$ cat src/rtl/axi4lite_cmd_sequencer_if.sv
// Command bus between the sequencer and the downstream AXI4-Lite master.
// The "master" modport is the side that issues commands; "slave" executes them.
interface axi4lite_cmd_sequencer_if #(
    parameter int ADDR_WIDTH = 2,
    parameter int DATA_WIDTH = 8
);
    logic                  start_write;
    logic [ADDR_WIDTH-1:0] write_addr;
    logic [DATA_WIDTH-1:0] wr_data;
    logic                  start_read;
    logic [ADDR_WIDTH-1:0] read_addr;
    logic                  done;
    logic [DATA_WIDTH-1:0] read_data;

    modport master (
        output start_write, write_addr, wr_data, start_read, read_addr,
        input  done, read_data
    );

    modport slave (
        input  start_write, write_addr, wr_data, start_read, read_addr,
        output done, read_data
    );
endinterface

$ cat src/rtl/axi4lite_cmd_sequencer.sv
// Command front-end for axi4lite_master: synchronises and edge-detects pin
// requests, queues them in a small FIFO and issues them one at a time,
// waiting for done (or a timeout) before issuing the next.
module axi4lite_cmd_sequencer #(
    parameter int ADDR_WIDTH = 2,
    parameter int DATA_WIDTH = 8,
    parameter int DEPTH      = 4,
    parameter int TIMEOUT    = 255
) (
    input  logic                        clk,
    input  logic                        rst_n,
    input  logic                        ena,
    input  logic                        req_wr,
    input  logic                        req_rd,
    input  logic [ADDR_WIDTH-1:0]       req_addr,
    input  logic [DATA_WIDTH-1:0]       req_wdata,
    input  logic                        clr_err,
    axi4lite_cmd_sequencer_if.master    bus,
    output logic                        rsp_valid,
    output logic [DATA_WIDTH-1:0]       rsp_data,
    output logic                        busy,
    output logic [$clog2(DEPTH):0]      level,
    output logic                        drop_err,
    output logic                        timeout_err
);
    localparam int PW = $clog2(DEPTH);
    localparam int LW = PW + 1;
    localparam logic [LW-1:0] FULL_LVL = LW'(DEPTH);
    // Abort on the last permitted WAIT cycle so WAIT lasts at most TIMEOUT cycles.
    localparam logic [7:0]    TO_LAST  = 8'(TIMEOUT - 1);

    typedef struct packed {
        logic                  is_read;
        logic [ADDR_WIDTH-1:0] addr;
        logic [DATA_WIDTH-1:0] wdata;
    } entry_t;

    typedef enum logic [1:0] {ST_IDLE, ST_ISSUE, ST_WAIT} state_t;

    logic [2:0]    wr_sync_q, wr_sync_d, rd_sync_q, rd_sync_d;
    logic          wr_edge_q, wr_edge_d, rd_edge_q, rd_edge_d;
    entry_t        mem_q [DEPTH];
    entry_t        mem_d [DEPTH];
    logic [PW-1:0] wr_ptr_q, wr_ptr_d, rd_ptr_q, rd_ptr_d;
    logic [LW-1:0] count_q, count_d;
    state_t        state_q, state_d;
    entry_t        cur_q, cur_d;
    logic [7:0]    timer_q, timer_d;
    logic          rsp_valid_q, rsp_valid_d;
    logic [DATA_WIDTH-1:0] rsp_data_q, rsp_data_d;
    logic          drop_err_q, drop_err_d, timeout_err_q, timeout_err_d;
    logic          push_req, push, pop, drop_evt, timeout_evt;
    entry_t        new_entry;

    // Synchroniser shift and registered rise detect (push lands 3 edges after the pin rises)
    always_comb begin
        wr_sync_d = {wr_sync_q[1:0], req_wr};
        rd_sync_d = {rd_sync_q[1:0], req_rd};
        wr_edge_d = wr_sync_q[1] & ~wr_sync_q[2];
        rd_edge_d = rd_sync_q[1] & ~rd_sync_q[2];
    end

    // FIFO push/pop bookkeeping; a write wins a same-cycle collision with a read
    always_comb begin
        push_req  = ena & (wr_edge_q | rd_edge_q);
        push      = push_req & ((count_q != FULL_LVL) | pop);
        drop_evt  = (ena & wr_edge_q & rd_edge_q) | (push_req & ~push);
        new_entry = '{is_read: ~wr_edge_q, addr: req_addr, wdata: req_wdata};
        mem_d     = mem_q;
        wr_ptr_d  = wr_ptr_q;
        rd_ptr_d  = rd_ptr_q;
        count_d   = count_q;
        if (push) begin
            mem_d[wr_ptr_q] = new_entry;
            wr_ptr_d        = wr_ptr_q + 1'b1;
        end
        if (pop) begin
            rd_ptr_d = rd_ptr_q + 1'b1;
        end
        if (push && !pop) begin
            count_d = count_q + 1'b1;
        end else if (!push && pop) begin
            count_d = count_q - 1'b1;
        end
    end

    // Issue FSM: pop in IDLE, pulse start in ISSUE, wait for done or timeout
    always_comb begin
        state_d     = state_q;
        pop         = 1'b0;
        cur_d       = cur_q;
        timer_d     = timer_q;
        rsp_valid_d = 1'b0;
        rsp_data_d  = rsp_data_q;
        timeout_evt = 1'b0;
        case (state_q)
            ST_IDLE: begin
                if (count_q != '0 && ena) begin
                    pop     = 1'b1;
                    cur_d   = mem_q[rd_ptr_q];
                    state_d = ST_ISSUE;
                end
            end
            ST_ISSUE: begin
                timer_d = '0;
                state_d = ST_WAIT;
            end
            ST_WAIT: begin
                timer_d = timer_q + 8'd1;
                if (bus.done) begin
                    if (cur_q.is_read) begin
                        rsp_valid_d = 1'b1;
                        rsp_data_d  = bus.read_data;
                    end
                    state_d = ST_IDLE;
                end else if (timer_q == TO_LAST) begin
                    timeout_evt = 1'b1;
                    state_d     = ST_IDLE;
                end
            end
            default: state_d = ST_IDLE;
        endcase
    end

    // Sticky error flags; a new error event overrides a same-cycle clear
    always_comb begin
        drop_err_d    = clr_err ? 1'b0 : drop_err_q;
        timeout_err_d = clr_err ? 1'b0 : timeout_err_q;
        if (drop_evt)    drop_err_d    = 1'b1;
        if (timeout_evt) timeout_err_d = 1'b1;
    end

    // State registers
    always_ff @(posedge clk or negedge rst_n) begin
        if (!rst_n) begin
            wr_sync_q     <= '0;
            rd_sync_q     <= '0;
            wr_edge_q     <= 1'b0;
            rd_edge_q     <= 1'b0;
            mem_q         <= '{default: '0};
            wr_ptr_q      <= '0;
            rd_ptr_q      <= '0;
            count_q       <= '0;
            state_q       <= ST_IDLE;
            cur_q         <= '0;
            timer_q       <= '0;
            rsp_valid_q   <= 1'b0;
            rsp_data_q    <= '0;
            drop_err_q    <= 1'b0;
            timeout_err_q <= 1'b0;
        end else begin
            wr_sync_q     <= wr_sync_d;
            rd_sync_q     <= rd_sync_d;
            wr_edge_q     <= wr_edge_d;
            rd_edge_q     <= rd_edge_d;
            mem_q         <= mem_d;
            wr_ptr_q      <= wr_ptr_d;
            rd_ptr_q      <= rd_ptr_d;
            count_q       <= count_d;
            state_q       <= state_d;
            cur_q         <= cur_d;
            timer_q       <= timer_d;
            rsp_valid_q   <= rsp_valid_d;
            rsp_data_q    <= rsp_data_d;
            drop_err_q    <= drop_err_d;
            timeout_err_q <= timeout_err_d;
        end
    end

    assign bus.start_write = (state_q == ST_ISSUE) & ~cur_q.is_read;
    assign bus.start_read  = (state_q == ST_ISSUE) &  cur_q.is_read;
    assign bus.write_addr  = cur_q.addr;
    assign bus.read_addr   = cur_q.addr;
    assign bus.wr_data     = cur_q.wdata;
    assign rsp_valid       = rsp_valid_q;
    assign rsp_data        = rsp_data_q;
    assign busy            = (state_q != ST_IDLE) | (count_q != '0);
    assign level           = count_q;
    assign drop_err        = drop_err_q;
    assign timeout_err     = timeout_err_q;
endmodule

$ cat src/flat_wrapper.sv
// flat-port wrapper written by rule: the top's interface ports become plain ports
module axi4lite_cmd_sequencer_flat 
#(
    parameter int ADDR_WIDTH = 2,
    parameter int DATA_WIDTH = 8,
    parameter int DEPTH      = 4,
    parameter int TIMEOUT    = 255
)
  (clk, rst_n, ena, req_wr, req_rd, req_addr, req_wdata, clr_err, rsp_valid, rsp_data, busy, level, drop_err, timeout_err, bus_start_write, bus_write_addr, bus_wr_data, bus_start_read, bus_read_addr, bus_done, bus_read_data);
  axi4lite_cmd_sequencer_if #(.ADDR_WIDTH(ADDR_WIDTH), .DATA_WIDTH(DATA_WIDTH)) bus_i ();
  input  logic clk;
  input  logic rst_n;
  input  logic ena;
  input  logic req_wr;
  input  logic req_rd;
  input  logic [ADDR_WIDTH-1:0] req_addr;
  input  logic [DATA_WIDTH-1:0] req_wdata;
  input  logic clr_err;
  output logic rsp_valid;
  output logic [DATA_WIDTH-1:0] rsp_data;
  output logic busy;
  output logic [$clog2(DEPTH):0] level;
  output logic drop_err;
  output logic timeout_err;
  output wire logic [$bits(bus_i.start_write)-1:0] bus_start_write;
  output wire logic [$bits(bus_i.write_addr)-1:0] bus_write_addr;
  output wire logic [$bits(bus_i.wr_data)-1:0] bus_wr_data;
  output wire logic [$bits(bus_i.start_read)-1:0] bus_start_read;
  output wire logic [$bits(bus_i.read_addr)-1:0] bus_read_addr;
  input wire logic [$bits(bus_i.done)-1:0] bus_done;
  input wire logic [$bits(bus_i.read_data)-1:0] bus_read_data;
  assign bus_start_write = bus_i.start_write;
  assign bus_write_addr = bus_i.write_addr;
  assign bus_wr_data = bus_i.wr_data;
  assign bus_start_read = bus_i.start_read;
  assign bus_read_addr = bus_i.read_addr;
  assign bus_i.done = bus_done;
  assign bus_i.read_data = bus_read_data;
  axi4lite_cmd_sequencer #(.ADDR_WIDTH(ADDR_WIDTH), .DATA_WIDTH(DATA_WIDTH), .DEPTH(DEPTH), .TIMEOUT(TIMEOUT)) u_core (.clk(clk), .rst_n(rst_n), .ena(ena), .req_wr(req_wr), .req_rd(req_rd), .req_addr(req_addr), .req_wdata(req_wdata), .clr_err(clr_err), .bus(bus_i), .rsp_valid(rsp_valid), .rsp_data(rsp_data), .busy(busy), .level(level), .drop_err(drop_err), .timeout_err(timeout_err));
endmodule
$ cat config.mk
export PLATFORM = asap7
export DESIGN_NAME = axi4lite_cmd_sequencer_flat
export DESIGN_NICKNAME = d
export VERILOG_FILES = /design/src/rtl/axi4lite_cmd_sequencer_if.sv /design/src/rtl/axi4lite_cmd_sequencer.sv /design/src/flat_wrapper.sv
export SDC_FILE = /design/constraint.sdc
export NUM_CORES = 1
export LEC_CHECK = 0
export ABC_AREA = 1
export BUFFER_PORTS_ARGS = -buffer_cell BUFx2_ASAP7_75t_R
export CAP_MARGIN = 5
export CORE_ASPECT_RATIO = 0.7
export CORE_MARGIN = 1.5
export CORE_UTILIZATION = 50
export CORNER = BC
export CTS_BUF_LIST = BUFx8_ASAP7_75t_R
export DETAILED_ROUTE_END_ITERATION = 12
export PLACE_DENSITY_LB_ADDON = 0.1
export SKIP_CTS_REPAIR_TIMING = 1
export SYNTH_ARGS = -nofsm -noshare
export SYNTH_HDL_FRONTEND = slang
export SYNTH_SLANG_ARGS = --single-unit
$ cat constraint.sdc
# times in ps, capacitances in fF
create_clock -name clk -period 260 [get_ports clk]
set_input_delay 52 -clock clk [delete_from_list [all_inputs] [get_ports clk]]
set_output_delay 52 -clock clk [all_outputs]
set_load 1 [all_outputs]
$ cat asap7_excerpts/config.mk
# Some lines of asap7/config.mk
# A value set with ?= is a default, which the design's own settings replace.
export DONT_USE_CELLS          = *x1p*_ASAP7* *xp*_ASAP7*
export DONT_USE_CELLS          += SDF* ICG*
export IO_PLACER_H             ?= M4
export IO_PLACER_V             ?= M5
export PLACE_DENSITY ?= 0.60
export MIN_ROUTING_LAYER       ?= M2
export MIN_CLK_ROUTING_LAYER   ?= M4
export MAX_ROUTING_LAYER       ?= M7
$ cat asap7_excerpts/tech.lef
# Some lines of asap7/lef/asap7_tech_1x_201209.lef
LAYER M1
  TYPE ROUTING ;
  DIRECTION VERTICAL ;
  PITCH 0.036 ;
  WIDTH 0.018 ;
END M1
LAYER M2
  TYPE ROUTING ;
  DIRECTION HORIZONTAL ;
  WIDTH 0.018 ;
  PITCH 0.045 0.036 ;
END M2
LAYER M3
  TYPE ROUTING ;
  DIRECTION VERTICAL ;
  PITCH 0.036 ;
  WIDTH 0.018 ;
END M3
LAYER M4
  TYPE ROUTING ;
  DIRECTION HORIZONTAL ;
  PITCH 0.048 ;
  WIDTH 0.024 ;
END M4
LAYER M5
  TYPE ROUTING ;
  DIRECTION VERTICAL ;
  PITCH 0.048 ;
  WIDTH 0.024 ;
END M5
LAYER M6
  TYPE ROUTING ;
  DIRECTION HORIZONTAL ;
  PITCH 0.064 ;
  WIDTH 0.032 ;
END M6
LAYER M7
  TYPE ROUTING ;
  DIRECTION VERTICAL ;
  PITCH 0.064 ;
  WIDTH 0.032 ;
  TYPE ROUTING ;
  DIRECTION VERTICAL ;
END M7
# Some lines of asap7/lef/asap7sc7p5t_28_R_1x_220121a.lef
SITE asap7sc7p5t
  CLASS CORE ;
  SIZE 0.054 BY 0.270 ;
END asap7sc7p5t
$ cat asap7_excerpts/setRC.tcl
# Some lines of asap7/setRC.tcl
# Resistance in kohm and capacitance in fF, per um of wire. Final timing uses extracted values instead.
set_layer_rc -layer M2 -resistance 4.62311E-02 -capacitance 1.84542E-01
set_layer_rc -layer M3 -resistance 3.63251E-02 -capacitance 1.53955E-01
set_layer_rc -layer M4 -resistance 2.03083E-02 -capacitance 1.89434E-01
set_layer_rc -layer M5 -resistance 1.93005E-02 -capacitance 1.71593E-01
set_layer_rc -layer M6 -resistance 1.18619E-02 -capacitance 1.76146E-01
set_layer_rc -layer M7 -resistance 1.25311E-02 -capacitance 1.47030E-01
set_wire_rc -signal -resistance 3.23151E-02 -capacitance 1.73323E-01
set_wire_rc -clock -resistance 5.13971E-02 -capacitance 1.44549E-01
$ cat asap7_excerpts/cells.lib
/* Excerpt of the cell library that the flow read, with its values unchanged. Cells: for some kinds
   of gate, the type with the most total area after synthesis (run 1). Some cells of the worst setup
   path after synthesis (run 1) are included. Some of that path's arcs have their delay table, with
   only the index points near the path's slews and loads. Of an arc's conditions, only those that
   set its delay on the path are kept. All files have the units and conditions of the first. Other
   cells, attributes and tables are omitted. */
/* asap7/lib/NLDM/asap7sc7p5t_AO_RVT_FF_nldm_211120.lib.gz */
library (asap7sc7p5t_AO_RVT_FF_nldm_211120) {
  delay_model : table_lookup;
  capacitive_load_unit (1,ff);
  leakage_power_unit : "1pW";
  time_unit : "1ps";
  voltage_unit : "1V";
  nom_temperature : 0;
  nom_voltage : 0.77;
  operating_conditions (PVT_0P77V_0C) {
    process : 1;
    temperature : 0;
    voltage : 0.77;
  }
  lu_table_template (delay_template_7x7_x1) {
    variable_1 : input_net_transition;
    variable_2 : total_output_net_capacitance;
  }
  cell (AO21x1_ASAP7_75t_R) {
    area : 0.08748;
    leakage_power () {
      value : 82.0151;
    }
    pin (Y) {
      direction : output;
      function : "(A1 * A2) + (B)";
      max_capacitance : 46.08;
    }
    pin (A1) {
      direction : input;
      capacitance : 0.620008;
    }
    pin (A2) {
      direction : input;
      capacitance : 0.634173;
    }
    pin (B) {
      direction : input;
      capacitance : 0.634463;
    }
  }
  cell (AOI21x1_ASAP7_75t_R) {
    area : 0.11664;
    pin (Y) {
      direction : output;
      function : "(!A1 * !B) + (!A2 * !B)";
      max_capacitance : 23.04;
      timing () {
        related_pin : "A2";
        timing_sense : negative_unate;
        timing_type : combinational;
        cell_rise (delay_template_7x7_x1) {
          index_1 ("10, 20");
          index_2 ("5.76, 11.52, 23.04");
          values ( \
            "21.6687, 36.3202, 65.4578", \
            "24.143, 38.7732, 67.8957" \
          );
        }
      }
    }
    pin (A1) {
      direction : input;
      capacitance : 1.23979;
    }
    pin (A2) {
      direction : input;
      capacitance : 1.08977;
    }
    pin (B) {
      direction : input;
      capacitance : 1.24162;
    }
  }
}
/* asap7/lib/NLDM/asap7sc7p5t_INVBUF_RVT_FF_nldm_220122.lib.gz */
library (asap7sc7p5t_INVBUF_RVT_FF_nldm_211120) {
  lu_table_template (delay_template_7x7_x1) {
    variable_1 : input_net_transition;
    variable_2 : total_output_net_capacitance;
  }
  cell (BUFx6f_ASAP7_75t_R) {
    area : 0.1458;
    pin (Y) {
      direction : output;
      function : "A";
      max_capacitance : 184.32;
      timing () {
        related_pin : "A";
        timing_sense : positive_unate;
        timing_type : combinational;
        cell_fall (delay_template_7x7_x1) {
          index_1 ("20, 40, 80");
          index_2 ("5.76, 11.52");
          values ( \
            "18.0847, 20.795", \
            "22.59, 25.426", \
            "28.9333, 31.9833" \
          );
        }
      }
    }
    pin (A) {
      direction : input;
      capacitance : 1.33316;
    }
  }
}
/* asap7/lib/NLDM/asap7sc7p5t_OA_RVT_FF_nldm_211120.lib.gz */
library (asap7sc7p5t_OA_RVT_FF_nldm_211120) {
  lu_table_template (delay_template_7x7_x1) {
    variable_1 : input_net_transition;
    variable_2 : total_output_net_capacitance;
  }
  cell (OA21x2_ASAP7_75t_R) {
    area : 0.10206;
    leakage_power () {
      value : 118.393;
    }
    pin (Y) {
      direction : output;
      function : "(A1 * B) + (A2 * B)";
      max_capacitance : 92.16;
      timing () {
        related_pin : "B";
        timing_sense : positive_unate;
        timing_type : combinational;
        when : "(A1 * !A2)";
        cell_rise (delay_template_7x7_x1) {
          index_1 ("10, 20");
          index_2 ("1.44, 2.88, 5.76");
          values ( \
            "17.1387, 19.688, 24.067", \
            "18.9316, 21.4773, 25.8598" \
          );
        }
      }
    }
    pin (A1) {
      direction : input;
      capacitance : 0.618357;
    }
    pin (A2) {
      direction : input;
      capacitance : 0.64849;
    }
    pin (B) {
      direction : input;
      capacitance : 0.636321;
    }
  }
}
/* asap7/lib/NLDM/asap7sc7p5t_SIMPLE_RVT_FF_nldm_211120.lib.gz */
library (asap7sc7p5t_SIMPLE_RVT_FF_nldm_250407) {
  lu_table_template (delay_template_7x7) {
    variable_1 : input_net_transition;
    variable_2 : total_output_net_capacitance;
  }
  cell (NAND2x1_ASAP7_75t_R) {
    area : 0.08748;
    cell_leakage_power : 73.0228;
    leakage_power () {
      value : 73.0228;
    }
    pin (Y) {
      direction : output;
      function : "(!A) + (!B)";
      max_capacitance : 46.08;
    }
    pin (A) {
      direction : input;
      capacitance : 1.07898;
    }
    pin (B) {
      direction : input;
      capacitance : 1.08055;
    }
  }
  cell (NAND2x2_ASAP7_75t_R) {
    area : 0.1458;
    pin (Y) {
      direction : output;
      function : "(!A) + (!B)";
      max_capacitance : 92.16;
      timing () {
        related_pin : "A";
        timing_sense : negative_unate;
        timing_type : combinational;
        cell_rise (delay_template_7x7) {
          index_1 ("40, 80");
          index_2 ("2.88, 5.76");
          values ( \
            "19.5022, 24.8643", \
            "26.5498, 33.5988" \
          );
        }
      }
      timing () {
        related_pin : "B";
        timing_sense : negative_unate;
        timing_type : combinational;
        cell_fall (delay_template_7x7) {
          index_1 ("80, 160, 320");
          index_2 ("1.44, 2.88, 5.76, 11.52");
          values ( \
            "10.6479, 14.888, 21.7986, 32.4248", \
            "11.4928, 17.1735, 26.2761, 40.5253", \
            "10.3385, 17.9382, 30.049, 48.7805" \
          );
        }
      }
    }
    pin (A) {
      direction : input;
      capacitance : 2.09909;
    }
    pin (B) {
      direction : input;
      capacitance : 2.22176;
    }
  }
  cell (NOR2x1_ASAP7_75t_R) {
    area : 0.08748;
    cell_leakage_power : 45.8729;
    leakage_power () {
      value : 45.8729;
    }
    pin (Y) {
      direction : output;
      function : "(!A * !B)";
      max_capacitance : 46.08;
    }
    pin (A) {
      direction : input;
      capacitance : 1.08944;
    }
    pin (B) {
      direction : input;
      capacitance : 1.10419;
    }
  }
  cell (NOR2x2_ASAP7_75t_R) {
    area : 0.1458;
    pin (Y) {
      direction : output;
      function : "(!A * !B)";
      max_capacitance : 92.16;
      timing () {
        related_pin : "B";
        timing_sense : negative_unate;
        timing_type : combinational;
        cell_fall (delay_template_7x7) {
          index_1 ("20, 40, 80");
          index_2 ("1.44, 2.88");
          values ( \
            "8.93499, 11.553", \
            "11.2469, 14.6501", \
            "14.3224, 18.793" \
          );
        }
      }
    }
    pin (A) {
      direction : input;
      capacitance : 2.10831;
    }
    pin (B) {
      direction : input;
      capacitance : 2.22658;
    }
  }
}
/* asap7/lib/NLDM/asap7sc7p5t_SEQ_RVT_FF_nldm_220123.lib */
library (asap7sc7p5t_SEQ_RVT_FF_nldm_220123) {
  lu_table_template (delay_template_7x7) {
    variable_1 : input_net_transition;
    variable_2 : total_output_net_capacitance;
  }
  cell (DFFASRHQNx1_ASAP7_75t_R) {
    area : 0.37908;
    leakage_power () {
      value : 190.671;
    }
    pin (QN) {
      direction : output;
      function : "IQN";
      max_capacitance : 46.08;
      timing () {
        related_pin : "CLK";
        timing_sense : non_unate;
        timing_type : rising_edge;
        cell_fall (delay_template_7x7) {
          index_1 ("5, 10");
          index_2 ("2.88, 5.76, 11.52");
          values ( \
            "46.7566, 56.3899, 71.9257", \
            "48.2945, 57.9249, 73.4601" \
          );
        }
      }
    }
    pin (CLK) {
      direction : input;
      capacitance : 0.503152;
    }
    pin (D) {
      direction : input;
      capacitance : 0.623429;
    }
    pin (RESETN) {
      direction : input;
      capacitance : 0.802909;
    }
    pin (SETN) {
      direction : input;
      capacitance : 1.16446;
    }
    ff (IQN,IQNN) {
      clear : "!SETN";
      clocked_on : "CLK";
      next_state : "!D";
      preset : "!RESETN";
    }
  }
}
## Yosys cells after proc, flatten, opt, wreduce, memory -nomap -nowiden

Cells that the tools add are included.

| word-level totals | value |
|---|---|
| register bits after elaboration | 91 |
| input port bits | 25 |

| cells by class | value |
|---|---|
| add/subtract/negate cells | 5 |
| magnitude comparators | 3 |
| eq/ne operators | 6 |
| mux-type cells | 24 |
| bitwise operators | 20 |
| reductions and logical operators | 16 |

Operator list:

| operator | count |
|---|---|
| bitwise mux 44 bit | 1 |
| 2-to-1 mux 11 bit | 3 |
| binary-select mux 11 bit (select 2 bit) | 1 |
| demux 11 bit (select 2 bit) | 1 |
| one-hot mux 8 bit (2 select lines) | 1 |
| 2-to-1 mux 1 bit | 11 |
| nonzero test 2 bit | 5 |
| AND 1 bit | 9 |
| adder 8 x 1 -> 8 bit (second input constant) | 1 |
| == test 8 bit (second input constant) | 1 |
| greater-or-equal comparator 3 bit (second input constant) | 2 |
| 2-to-1 mux 2 bit | 3 |
| 2-to-1 mux 3 bit | 2 |
| inverter 2 -> 3 bit | 2 |
| one-hot mux 2 bit (3 select lines) | 1 |
| inverter 1 bit | 5 |
| adder 2 x 1 -> 2 bit (second input constant) | 2 |
| logical AND 1 bit | 4 |
| bitwise OR 1 bit | 4 |
| AND reduction 2 bit | 2 |
| adder 3 x 1 -> 3 bit (second input constant) | 1 |
| < comparator 3 x 1 -> 1 bit (second input constant) | 1 |
| != test 3 x 2 -> 1 bit (second input constant) | 1 |
| != test 3 bit (second input constant) | 1 |
| other kinds (8) | 9 |

## Depth between registers and ports, before layout

Gate-level depths: netlist (run 1).

| depth | value |
|---|---|
| depth after elaboration | 10 |
| gate-level depth with buffers | 8 |
| gate-level depth less buffers | 7 |

## Least setup slack after synthesis (run 1)

No wires, ideal clock.

| timing path | value |
|---|---|
| path type | reg-to-reg |
| from | register u_core.count_q[0], in the netlist u_core.level[0] |
| to | register u_core.mem_q[7] (netlist bit) |
| library setup time | 14.6 ps |
| data arrival time | 202.0 ps |
| data required time | 245.4 ps |
| setup slack | 43.4 ps |
| stages on the path, launching flop included | 8 |
| period minus slack after synthesis | 216.6 ps |
| cells stage by stage | DFFASRHQNx1 -> NAND2x2 -> NOR2x2 -> AOI21x1 -> NAND2x2 -> BUFx6f -> NAND2x1 -> OA21x2 |

| between the ends | value |
|---|---|
| longest elaborated chain between the ends | 6 |

RTL lines:

| what | RTL line | RTL |
|---|---|---|
| start, declared | axi4lite_cmd_sequencer.sv:45 | `logic [LW-1:0] count_q, count_d;` |
| start signal, assigned | axi4lite_cmd_sequencer.sv:159 | `count_q <= count_d;` |
| nonzero test 3 bit | axi4lite_cmd_sequencer.sv:98 | `if (count_q != '0 && ena) begin` |
| logical AND 1 bit | axi4lite_cmd_sequencer.sv:98 |  |
| 2-to-1 mux 1 bit | axi4lite_cmd_sequencer.sv:98 |  |
| 2-to-1 mux 1 bit | axi4lite_cmd_sequencer.sv:96 | `case (state_q)` |
| bitwise OR 1 bit (*) | axi4lite_cmd_sequencer.sv:66 | `push = push_req & ((count_q != FULL_LVL) \| pop);` |
| AND 1 bit (*) | axi4lite_cmd_sequencer.sv:66 |  |
| end signal, assigned | axi4lite_cmd_sequencer.sv:156 | `mem_q <= mem_d;` |
| end, declared | axi4lite_cmd_sequencer.sv:42 | `entry_t mem_q [DEPTH];` |

Mark *: on every way between the ends. The rest lies on a longest branch, timed or not.
A chain may end at the register's enable or synchronous reset.

## Final worst setup path (run 1)

| timing path | value |
|---|---|
| from | register u_core.count_q[0], in the netlist u_core.level[0] |
| to | register u_core.mem_q[39] (netlist bit) |

Same word-level chain as after synthesis.

## The excerpt's cells in the synthesized netlist (run 1)

Cells by type:

| library cell | count | total area (µm²) |
|---|---|---|
| DFFASRHQNx1 | 91 | 34.496 |
| AO21x1 | 50 | 4.374 |
| NAND2x1 | 44 | 3.849 |
| NOR2x1 | 43 | 3.762 |
| OA21x2 | 33 | 3.368 |
| AOI21x1 | 18 | 2.100 |
| BUFx6f | 3 | 0.437 |
| NAND2x2 | 3 | 0.437 |
| NOR2x2 | 1 | 0.146 |
| other types (20) | 157 | 12.947 |
| all cells | 443 | 65.916 |

## Cell delays on the worst setup path before layout (run 1)

No wires, ideal clock.

| launch | value |
|---|---|
| path type | reg-to-reg |
| launch clock arrival | 0.0 ps |

Arcs:

| library cell | arc | edges | input transition (ps) | load (fF) | arc delay (ps) | output arrival (ps) |
|---|---|---|---|---|---|---|
| DFFASRHQNx1 | CLK->QN | rise->fall | 0.0 | 5.67 | 54.5 | 54.5 |
| NAND2x2 | A->Y | fall->rise | 40.0 | 4.67 | 22.8 | 77.4 |
| NOR2x2 | B->Y | rise->fall | 26.2 | 1.64 | 10.1 | 87.4 |
| AOI21x1 | A2->Y | fall->rise | 14.4 | 15.16 | 46.6 | 134.0 |
| NAND2x2 | B->Y | rise->fall | 91.5 | 5.26 | 21.2 | 155.2 |
| BUFx6f | A->Y | fall->fall | 30.2 | 9.94 | 22.4 | 177.6 |
| NAND2x1 | B->Y | fall->rise | 12.5 | 0.64 | 8.1 | 185.8 |
| OA21x2 | B->Y | rise->rise | 13.0 | 0.62 | 16.2 | 202.0 |

| end of the path | value |
|---|---|
| data arrival time | 202.0 ps |
| data required time | 245.4 ps |
| setup slack | 43.4 ps |

==> metrics.csv, run 1 <==
stage,metric,value,unit
sta,setup tns final,0,ps
synthesis,Mapped Avg Cell Area,0.1488,um2
cts,Root Driver,BUFx8,
hold_path,hold endpoint,u_core.rd_sync_q[0],
cts,Worst-path clk slew,17,ps
sta,Max Clock Skew,3.154,ps
placement,placed cell areas,74.47,um2
sta,max-slew violations,0,
placement,port bufs,53,
synthesis,synth warn,1,
setup_path,critical path's largest stage delay,61,ps
setup_path,Critical Path RT,297,ps
detailed_routing,Routed M2 length,501,um
sta,min Tclk post-route,223.4,ps
sta,final hold vios,0,
die,die area,210.8,um2
die,core area,129.1,um2
detailed_routing,Via Count,4208,
setup_path,cell at the slowest stage of the critical path,DFFASRHQNx1,
setup_path,CP Capture Type,flip-flop,
final_layout,Final #Nets,603,
synthesis,register area share after synthesis,52.33,%
setup_path,start of the worst register-to-register path,u_core.level[0],
synthesis,Mapped Area,65.92,um2
global_routing,number of global-route vias before repair,3827,
global_routing,total gr overflow,0,
hold_path,HP Start,req_rd,
cts,CTS Buf Count,9,
cts,clock sinks,91,
setup_path,Critical Path AT,260,ps
sta,actual slew at the worst max-slew pin,100.3,ps
detailed_routing,Pre-antenna DRT Iters,4,
placement,Placer Congestion,0.5625,
synthesis,count of different cell masters after synthesis,29,
final_layout,Area Growth Syn to Fin,17.92,%
setup_path,R2R cell count,8,
setup_path,peak fanout along the critical path,22,
setup_path,startpoint types,flip-flop,
sta,Slew Limit Headroom,68.64,%
sta,Setup-failing EPs final,0,
cts,clock network latency to the later pin of the worst-skew pair,43,ps
flow_run,Max Cap Viol,0,
setup_path,WS Path Type,reg2reg,
run_status,status,"finished, final reports clean",
sta,worst hold slack,6.064,ps
detailed_routing,DRC Markers,0,
power_and_ir_drop,worst vdd ir,7.916,mV
detailed_routing,routed wl M3,520,um
setup_path,crit path buf inv count,2,
cts,Max clock buf depth,2,
setup_path,crit-path leading delay family,simple AND/OR/NAND/NOR gates,
global_routing,GRT Overall Usage,7.212,%
final_layout,layout cell share with drive strength beyond 1,24.19,%
power_and_ir_drop,pwr/cell area,32370,nW/um2
sta,Max Freq,4.476,GHz
sta,RSZ-0062 raised after global routing,no,
detailed_routing,Via density,6.444,
detailed_routing,DRT antenna net count,0,
die,Starting Density,51.06,%
setup_path,Worst R2R End,u_core.mem_q[39],
cts,H-tree levels,3,
detailed_routing,Routed WL,1192,um
hold_path,Hold Path Cell Cnt,1,
hold_path,HP Class,in2reg,
setup_path,CP Cell Sequence,"NAND2x2, NOR2x2, AOI21x1, BUFx3, NAND3x2, BUFx6f, NAND2x1, OAI21x1",
die,Placement Rows,35,
sta,fin crit share,85.94,%
global_routing,first-pass GRT wire length,1982,um
setup_path,r2r setup slk,37,ps
detailed_routing,DR WL M4,135,um
placement,detailed placement HPWL,854.2,um
power_and_ir_drop,Pleak,35.01,nW
setup_path,stages on the worst setup path,8,
synthesis,Mapped Cells,443,
detailed_routing,drt wl/cell,1.825,um
placement,Placed Cells incl. Taps,637,
die,die width,16.72,um
final_layout,final instance area,77.73,um2
final_layout,Finished Layout Cells,653,
synthesis,synthesis-stage register bit count,91,
final_layout,Inserted Diodes,0,
die,I/O pin total,54,
global_routing,largest net degree at the start of global routing,44,
detailed_routing,drt initial violations,150,
cts,CTS tree,done,
die,Die H,12.61,um
## kinds of logic (layout without fill, tap and decap cells)
kind of cell	count (synthesis)	count (layout)	synth area share (%)
buffers and inverters	97	147	8.494
xor gates and xnor gates	5	5	1.217
other	1	91	0.06636
and+or+nand+nor	120	120	17.76
DFF	91	91	52.33
AOI/OAI and AO/OA	129	129	20.13
## cell usage in the layout, fill, tap and decap left out, drive strengths merged
cell type	instances
DFFASRHQN	91
TIEHI	91
BUF	76
INV	67
AO21	50
NAND2	47
NOR2	44
OA21	33
OAI21	19
AOI21	18
AND2	11
NAND3	7
AND3	6
XOR2	5
AOI22	4
CKINVDC	4
AND4	2
AO32	2
OR4	1
OR2	1
OAI22	1
OR5	1
AO22	1
OA211	1
## registers in the layout, indices dropped and copies added (netlist names), 3 cells and up
register / flops
u_core.level: 3
u_core.mem_q: 44
u_core.rd_sync_q: 3
u_core.rsp_data: 8
u_core.bus.wr_data: 8
u_core.wr_sync_q: 3
u_core.timer_q: 8
## worst max-delay path by stage
stage	end	slack, ps	start
3_3_place_gp	u_core.mem_q[37]	40	ena
5_1_grt	u_core.mem_q[20]	27	u_core.level[0]
6_report	u_core.mem_q[39]	37	u_core.level[0]
3_5_place_dp	u_core.mem_q[37]	39	ena
4_1_cts	busy	37	u_core.state_q[0]
2_1_floorplan	u_core.mem_q[7]	43	u_core.level[0]
## routing by layer
layer / vias to the layer above / share of wire [%] / GRT usage [%]
M7: - / 0 / 0
M6: 0 / 0 / 0
M5: 0 / 2.9 / 2.006
M4: 39 / 11 / 2.748
M3: 245 / 44 / 12.21
M2: 2352 / 42 / 18.85
M1: 1572 / - / -
## layout make-up
class | count | area (um2)
Sequential cell | 91 | 34.50
Fill cell | 708 | 51.38
Timing Repair Buffer | 67 | 5.380
Clock inverter | 7 | 1.677
Clock buffer | 9 | 1.575
Multi-Input combinational cell | 254 | 25.78
Inverter | 64 | 2.799
Tie cell | 91 | 3.980
Tap cell | 70 | 2.041
## cells in the mapped netlist
library cell | number | share of area, %
XOR2x2 | 5 | 1.2
AO22x1 | 1 | 0.20
AO32x1 | 2 | 0.35
AND2x2 | 11 | 1.5
OR2x2 | 1 | 0.13
AND3x1 | 6 | 0.80
OAI21x1 | 19 | 3.4
NAND2x2 | 3 | 0.66
BUFx6f | 3 | 0.66
AO21x1 | 50 | 6.6
NAND3x1 | 4 | 0.97
OAI22x1 | 1 | 0.22
NAND3x2 | 3 | 1.3
BUFx4f | 2 | 0.35
OA211x2 | 1 | 0.18
NAND2x1 | 44 | 5.8
BUFx2 | 22 | 2.4
AOI22x1 | 4 | 0.88
OR4x1 | 1 | 0.15
OR5x1 | 1 | 0.18
AND4x1 | 2 | 0.31
TIEHIx1 | 1 | 0.066
INVx1 | 64 | 4.2
BUFx3 | 6 | 0.80
OA21x2 | 33 | 5.1
NOR2x2 | 1 | 0.22
DFFASRHQNx1 | 91 | 52
AOI21x1 | 18 | 3.2
NOR2x1 | 43 | 5.7
## power breakdown
part           internal [mW]  switching, mW  leakage, nW
Sequential             0.830          0.179         10.7
Combinational          0.541          0.557         22.2
Clock                  0.184          0.225         2.06
## per-stage QoR
stage / setup WS [ps] / power, mW / utilization (%)
3_5_place_dp: 38.89 / 2.121 / 57.68
5_1_grt: 27.26 / 2.610 / 60.20
3_3_place_gp: 39.97 / 2.109 / 57.68
4_1_cts: 36.54 / 2.524 / 60.20
6_report: 36.57 / 2.516 / 60.20
2_1_floorplan: 43.38 / 1.955 / -
No activity file was read; power rests on OpenSTA's default activity.
==> run 2, diff against run 1 <==
- ABC_AREA: 1 -> 0
==> run 2 against run 1 <==
Synthesized cell count increased by 8.8%. Highest routed layer unchanged. Combinational power barely moved. Hold slack improved by 2.5 ps. Design area barely moved. Critical path type is now reg2out. Clock skew fell by 0.79 ps.
==> metrics.csv, run 2 <==
stage,metric,value,unit
run_status,status,"finished, final reports clean",
synthesis,count of different cell masters after synthesis,35,
sta,RSZ-0062 raised after global routing,no,
cts,CTS tree,done,
cts,CTS Buf Count,9,
flow_run,Max Cap Viol,0,
setup_path,startpoint types,flip-flop,
global_routing,largest net degree at the start of global routing,52,
detailed_routing,Pre-antenna DRT Iters,3,
global_routing,number of global-route vias before repair,4286,
cts,Max clock buf depth,2,
placement,port bufs,53,
die,Placement Rows,35,
setup_path,peak fanout along the critical path,11,
setup_path,Critical Path RT,208,ps
detailed_routing,routed wl M3,629,um
detailed_routing,max layer used,M5,
synthesis,Mapped Cells,482,
synthesis,"top cells by count, synth","DFFASRHQNx1 (91), INVx1 (90), AND4x1 (49)",
setup_path,CP Capture Type,primary output,
synthesis,largest area contributor in the netlist,DFFASRHQNx1,
final_layout,"Core Util, Final",59.06,%
synthesis,Mapped Area,68.54,um2
final_layout,Largest Register,u_core.mem_q,
final_layout,Inserted Diodes,0,
final_layout,Largest register FFs,44,
synthesis,synthesis-stage register bit count,91,
detailed_routing,DRC Markers,0,
final_layout,Final #Nets,628,
final_layout,Multi-input gate area,26.14,um2
synthesis,Mapped Avg Cell Area,0.1422,um2
detailed_routing,Routed M2 length,560,um
global_routing,GRT Overall Usage,7.827,%
final_layout,"most common cell after layout, fill and taps aside",INVx1,
sta,min Tclk post-route,231.4,ps
sta,Max Freq,4.322,GHz
setup_path,Critical Path AT,179,ps
sta,Setup-failing EPs final,0,
cts,clock network latency to the later pin of the worst-skew pair,41,ps
global_routing,first-pass GRT wire length,2192,um
global_routing,total gr overflow,0,
power_and_ir_drop,Pleak,35.55,nW
detailed_routing,Via density,7.037,
final_layout,most frequent cells in the layout,"INVx1 (92), DFFASRHQNx1 (91), TIEHIx1 (91)",
sta,Slew Limit Headroom,60.50,%
final_layout,Area Growth Syn to Fin,13.44,%
setup_path,WS Path Type,reg2out,
synthesis,top-count cell post-synth,DFFASRHQNx1,
detailed_routing,Routed WL,1367,um
cts,H-tree levels,3,
detailed_routing,Via Count,4771,
synthesis,Synth area leaders,"DFFASRHQNx1 (50%), AND4x1 (7.3%), INVx1 (5.7%)",
sta,final hold vios,0,
die,Die H,12.80,um
power_and_ir_drop,worst vdd ir,6.434,mV
final_layout,register area,34.50,um2
synthesis,ys flop type,DFFASRHQNx1,
sta,worst hold slack,8.606,ps
detailed_routing,DR WL M4,144,um
placement,detailed placement HPWL,949.6,um
cts,Root Driver,BUFx8,
die,Starting Density,52.06,%
detailed_routing,drt wl/cell,2.016,um
die,die width,16.99,um
die,die area,217.4,um2
sta,setup tns final,0,ps
synthesis,Post-synth ARST share,100.0,%
placement,Placer Congestion,0.5313,
final_layout,layout cell share with drive strength beyond 1,28.95,%
sta,max-slew violations,0,
synthesis,register area share after synthesis,50.33,%
detailed_routing,drt initial violations,146,
sta,actual slew at the worst max-slew pin,126.4,ps
synthesis,synth warn,1,
die,core area,131.7,um2
sta,Max Clock Skew,2.360,ps
power_and_ir_drop,pwr/cell area,30410,nW/um2
final_layout,Fill cells,691,
cts,Worst-path clk slew,13,ps
detailed_routing,DRT antenna net count,0,
hold_path,HP Class,in2reg,
die,I/O pin total,54,
sta,fin crit share,88.98,%
synthesis,post-synth top area share,50.33,%
cts,clock sinks,91,
==> run 2: changes by cell type after synthesis, moves of 21 or more <==
| cell | before | now |
|---|---|---|
| NOR2x1 | 43 | 9 |
| INVx1 | 64 | 90 |
| OA21x2 | 33 | 12 |
| OA211x2 | 1 | 26 |
| AO21x2 | 0 | 30 |
| AND4x1 | 2 | 49 |
==> run 2: path summary, 6_finish.rpt <==
path                                      from                    end  slack (ps)  cells after the start
max                          u_core.state_q[0]         bus_start_read          29                      5
min reg2reg                u_core.rd_sync_q[0]    u_core.rd_sync_q[1]          32                      1
max reg2reg                    u_core.level[1]       u_core.mem_q[42]          31                      4
min in group asynchronous                rst_n       u_core.mem_q[37]          33                      1
max in group asynchronous                rst_n  u_core.bus.wr_data[3]         159                      2
min                                     req_wr    u_core.wr_sync_q[0]           9                      1
==> run 2: where the power goes <==
part / switching, mW / internal, mW
Combinational: 0.522 / 0.550
Sequential: 0.143 / 0.796
Clock: 0.186 / 0.167
Total: 0.851 / 1.51
==> run 2: cell families (layout without fill, tap and decap cells) <==
logic type	count (synthesis)	after routing	share of synthesized area, %
other cells	1	91	0.06382
fa+ha+maj	1	1	0.1914
simple gates	135	135	19.63
buf+inv	136	172	11.47
flops	91	91	50.33
xor+xnor	5	5	1.213
compound gates	113	113	17.10
==> run 2: final cells by class <==
type	instances	share of cell area [%]
Tie cell	91	5.119
Inverter	91	5.138
Clock buffer	9	2.025
Tap cell	70	2.625
Timing Repair Buffer	65	6.544
Multi-Input combinational cell	254	33.62
Clock inverter	7	0.5625
Sequential cell	91	44.37
==> run 2: metal layers <==
metal / GRT usage (%) / up-vias
M6: 0 / 0
M7: 0 / -
M3: 14.58 / 298
M5: 1.636 / 0
M1: - / 1747
M4: 2.652 / 38
M2: 19.69 / 2688
==> run 2: worst max-delay path: stages (launching register included) <==
cell         delay [ps]
DFFASRHQNx1          43
BUFx3                23
INVx1                21
NAND2x1              23
NOR2x1               10
BUFx2                16
==> run 2: through the flow <==
stage	cells	setup slack [ps]	power, mW	area, um2
final	678	28.65	2.364	77.76
after global routing	678	20.17	2.450	77.76
after CTS	678	28.57	2.368	77.76
after detailed placement	662	26.48	2.018	75.74
after global placement	662	28.73	2.007	75.74
after floorplan	572	79.52	1.864	72.48
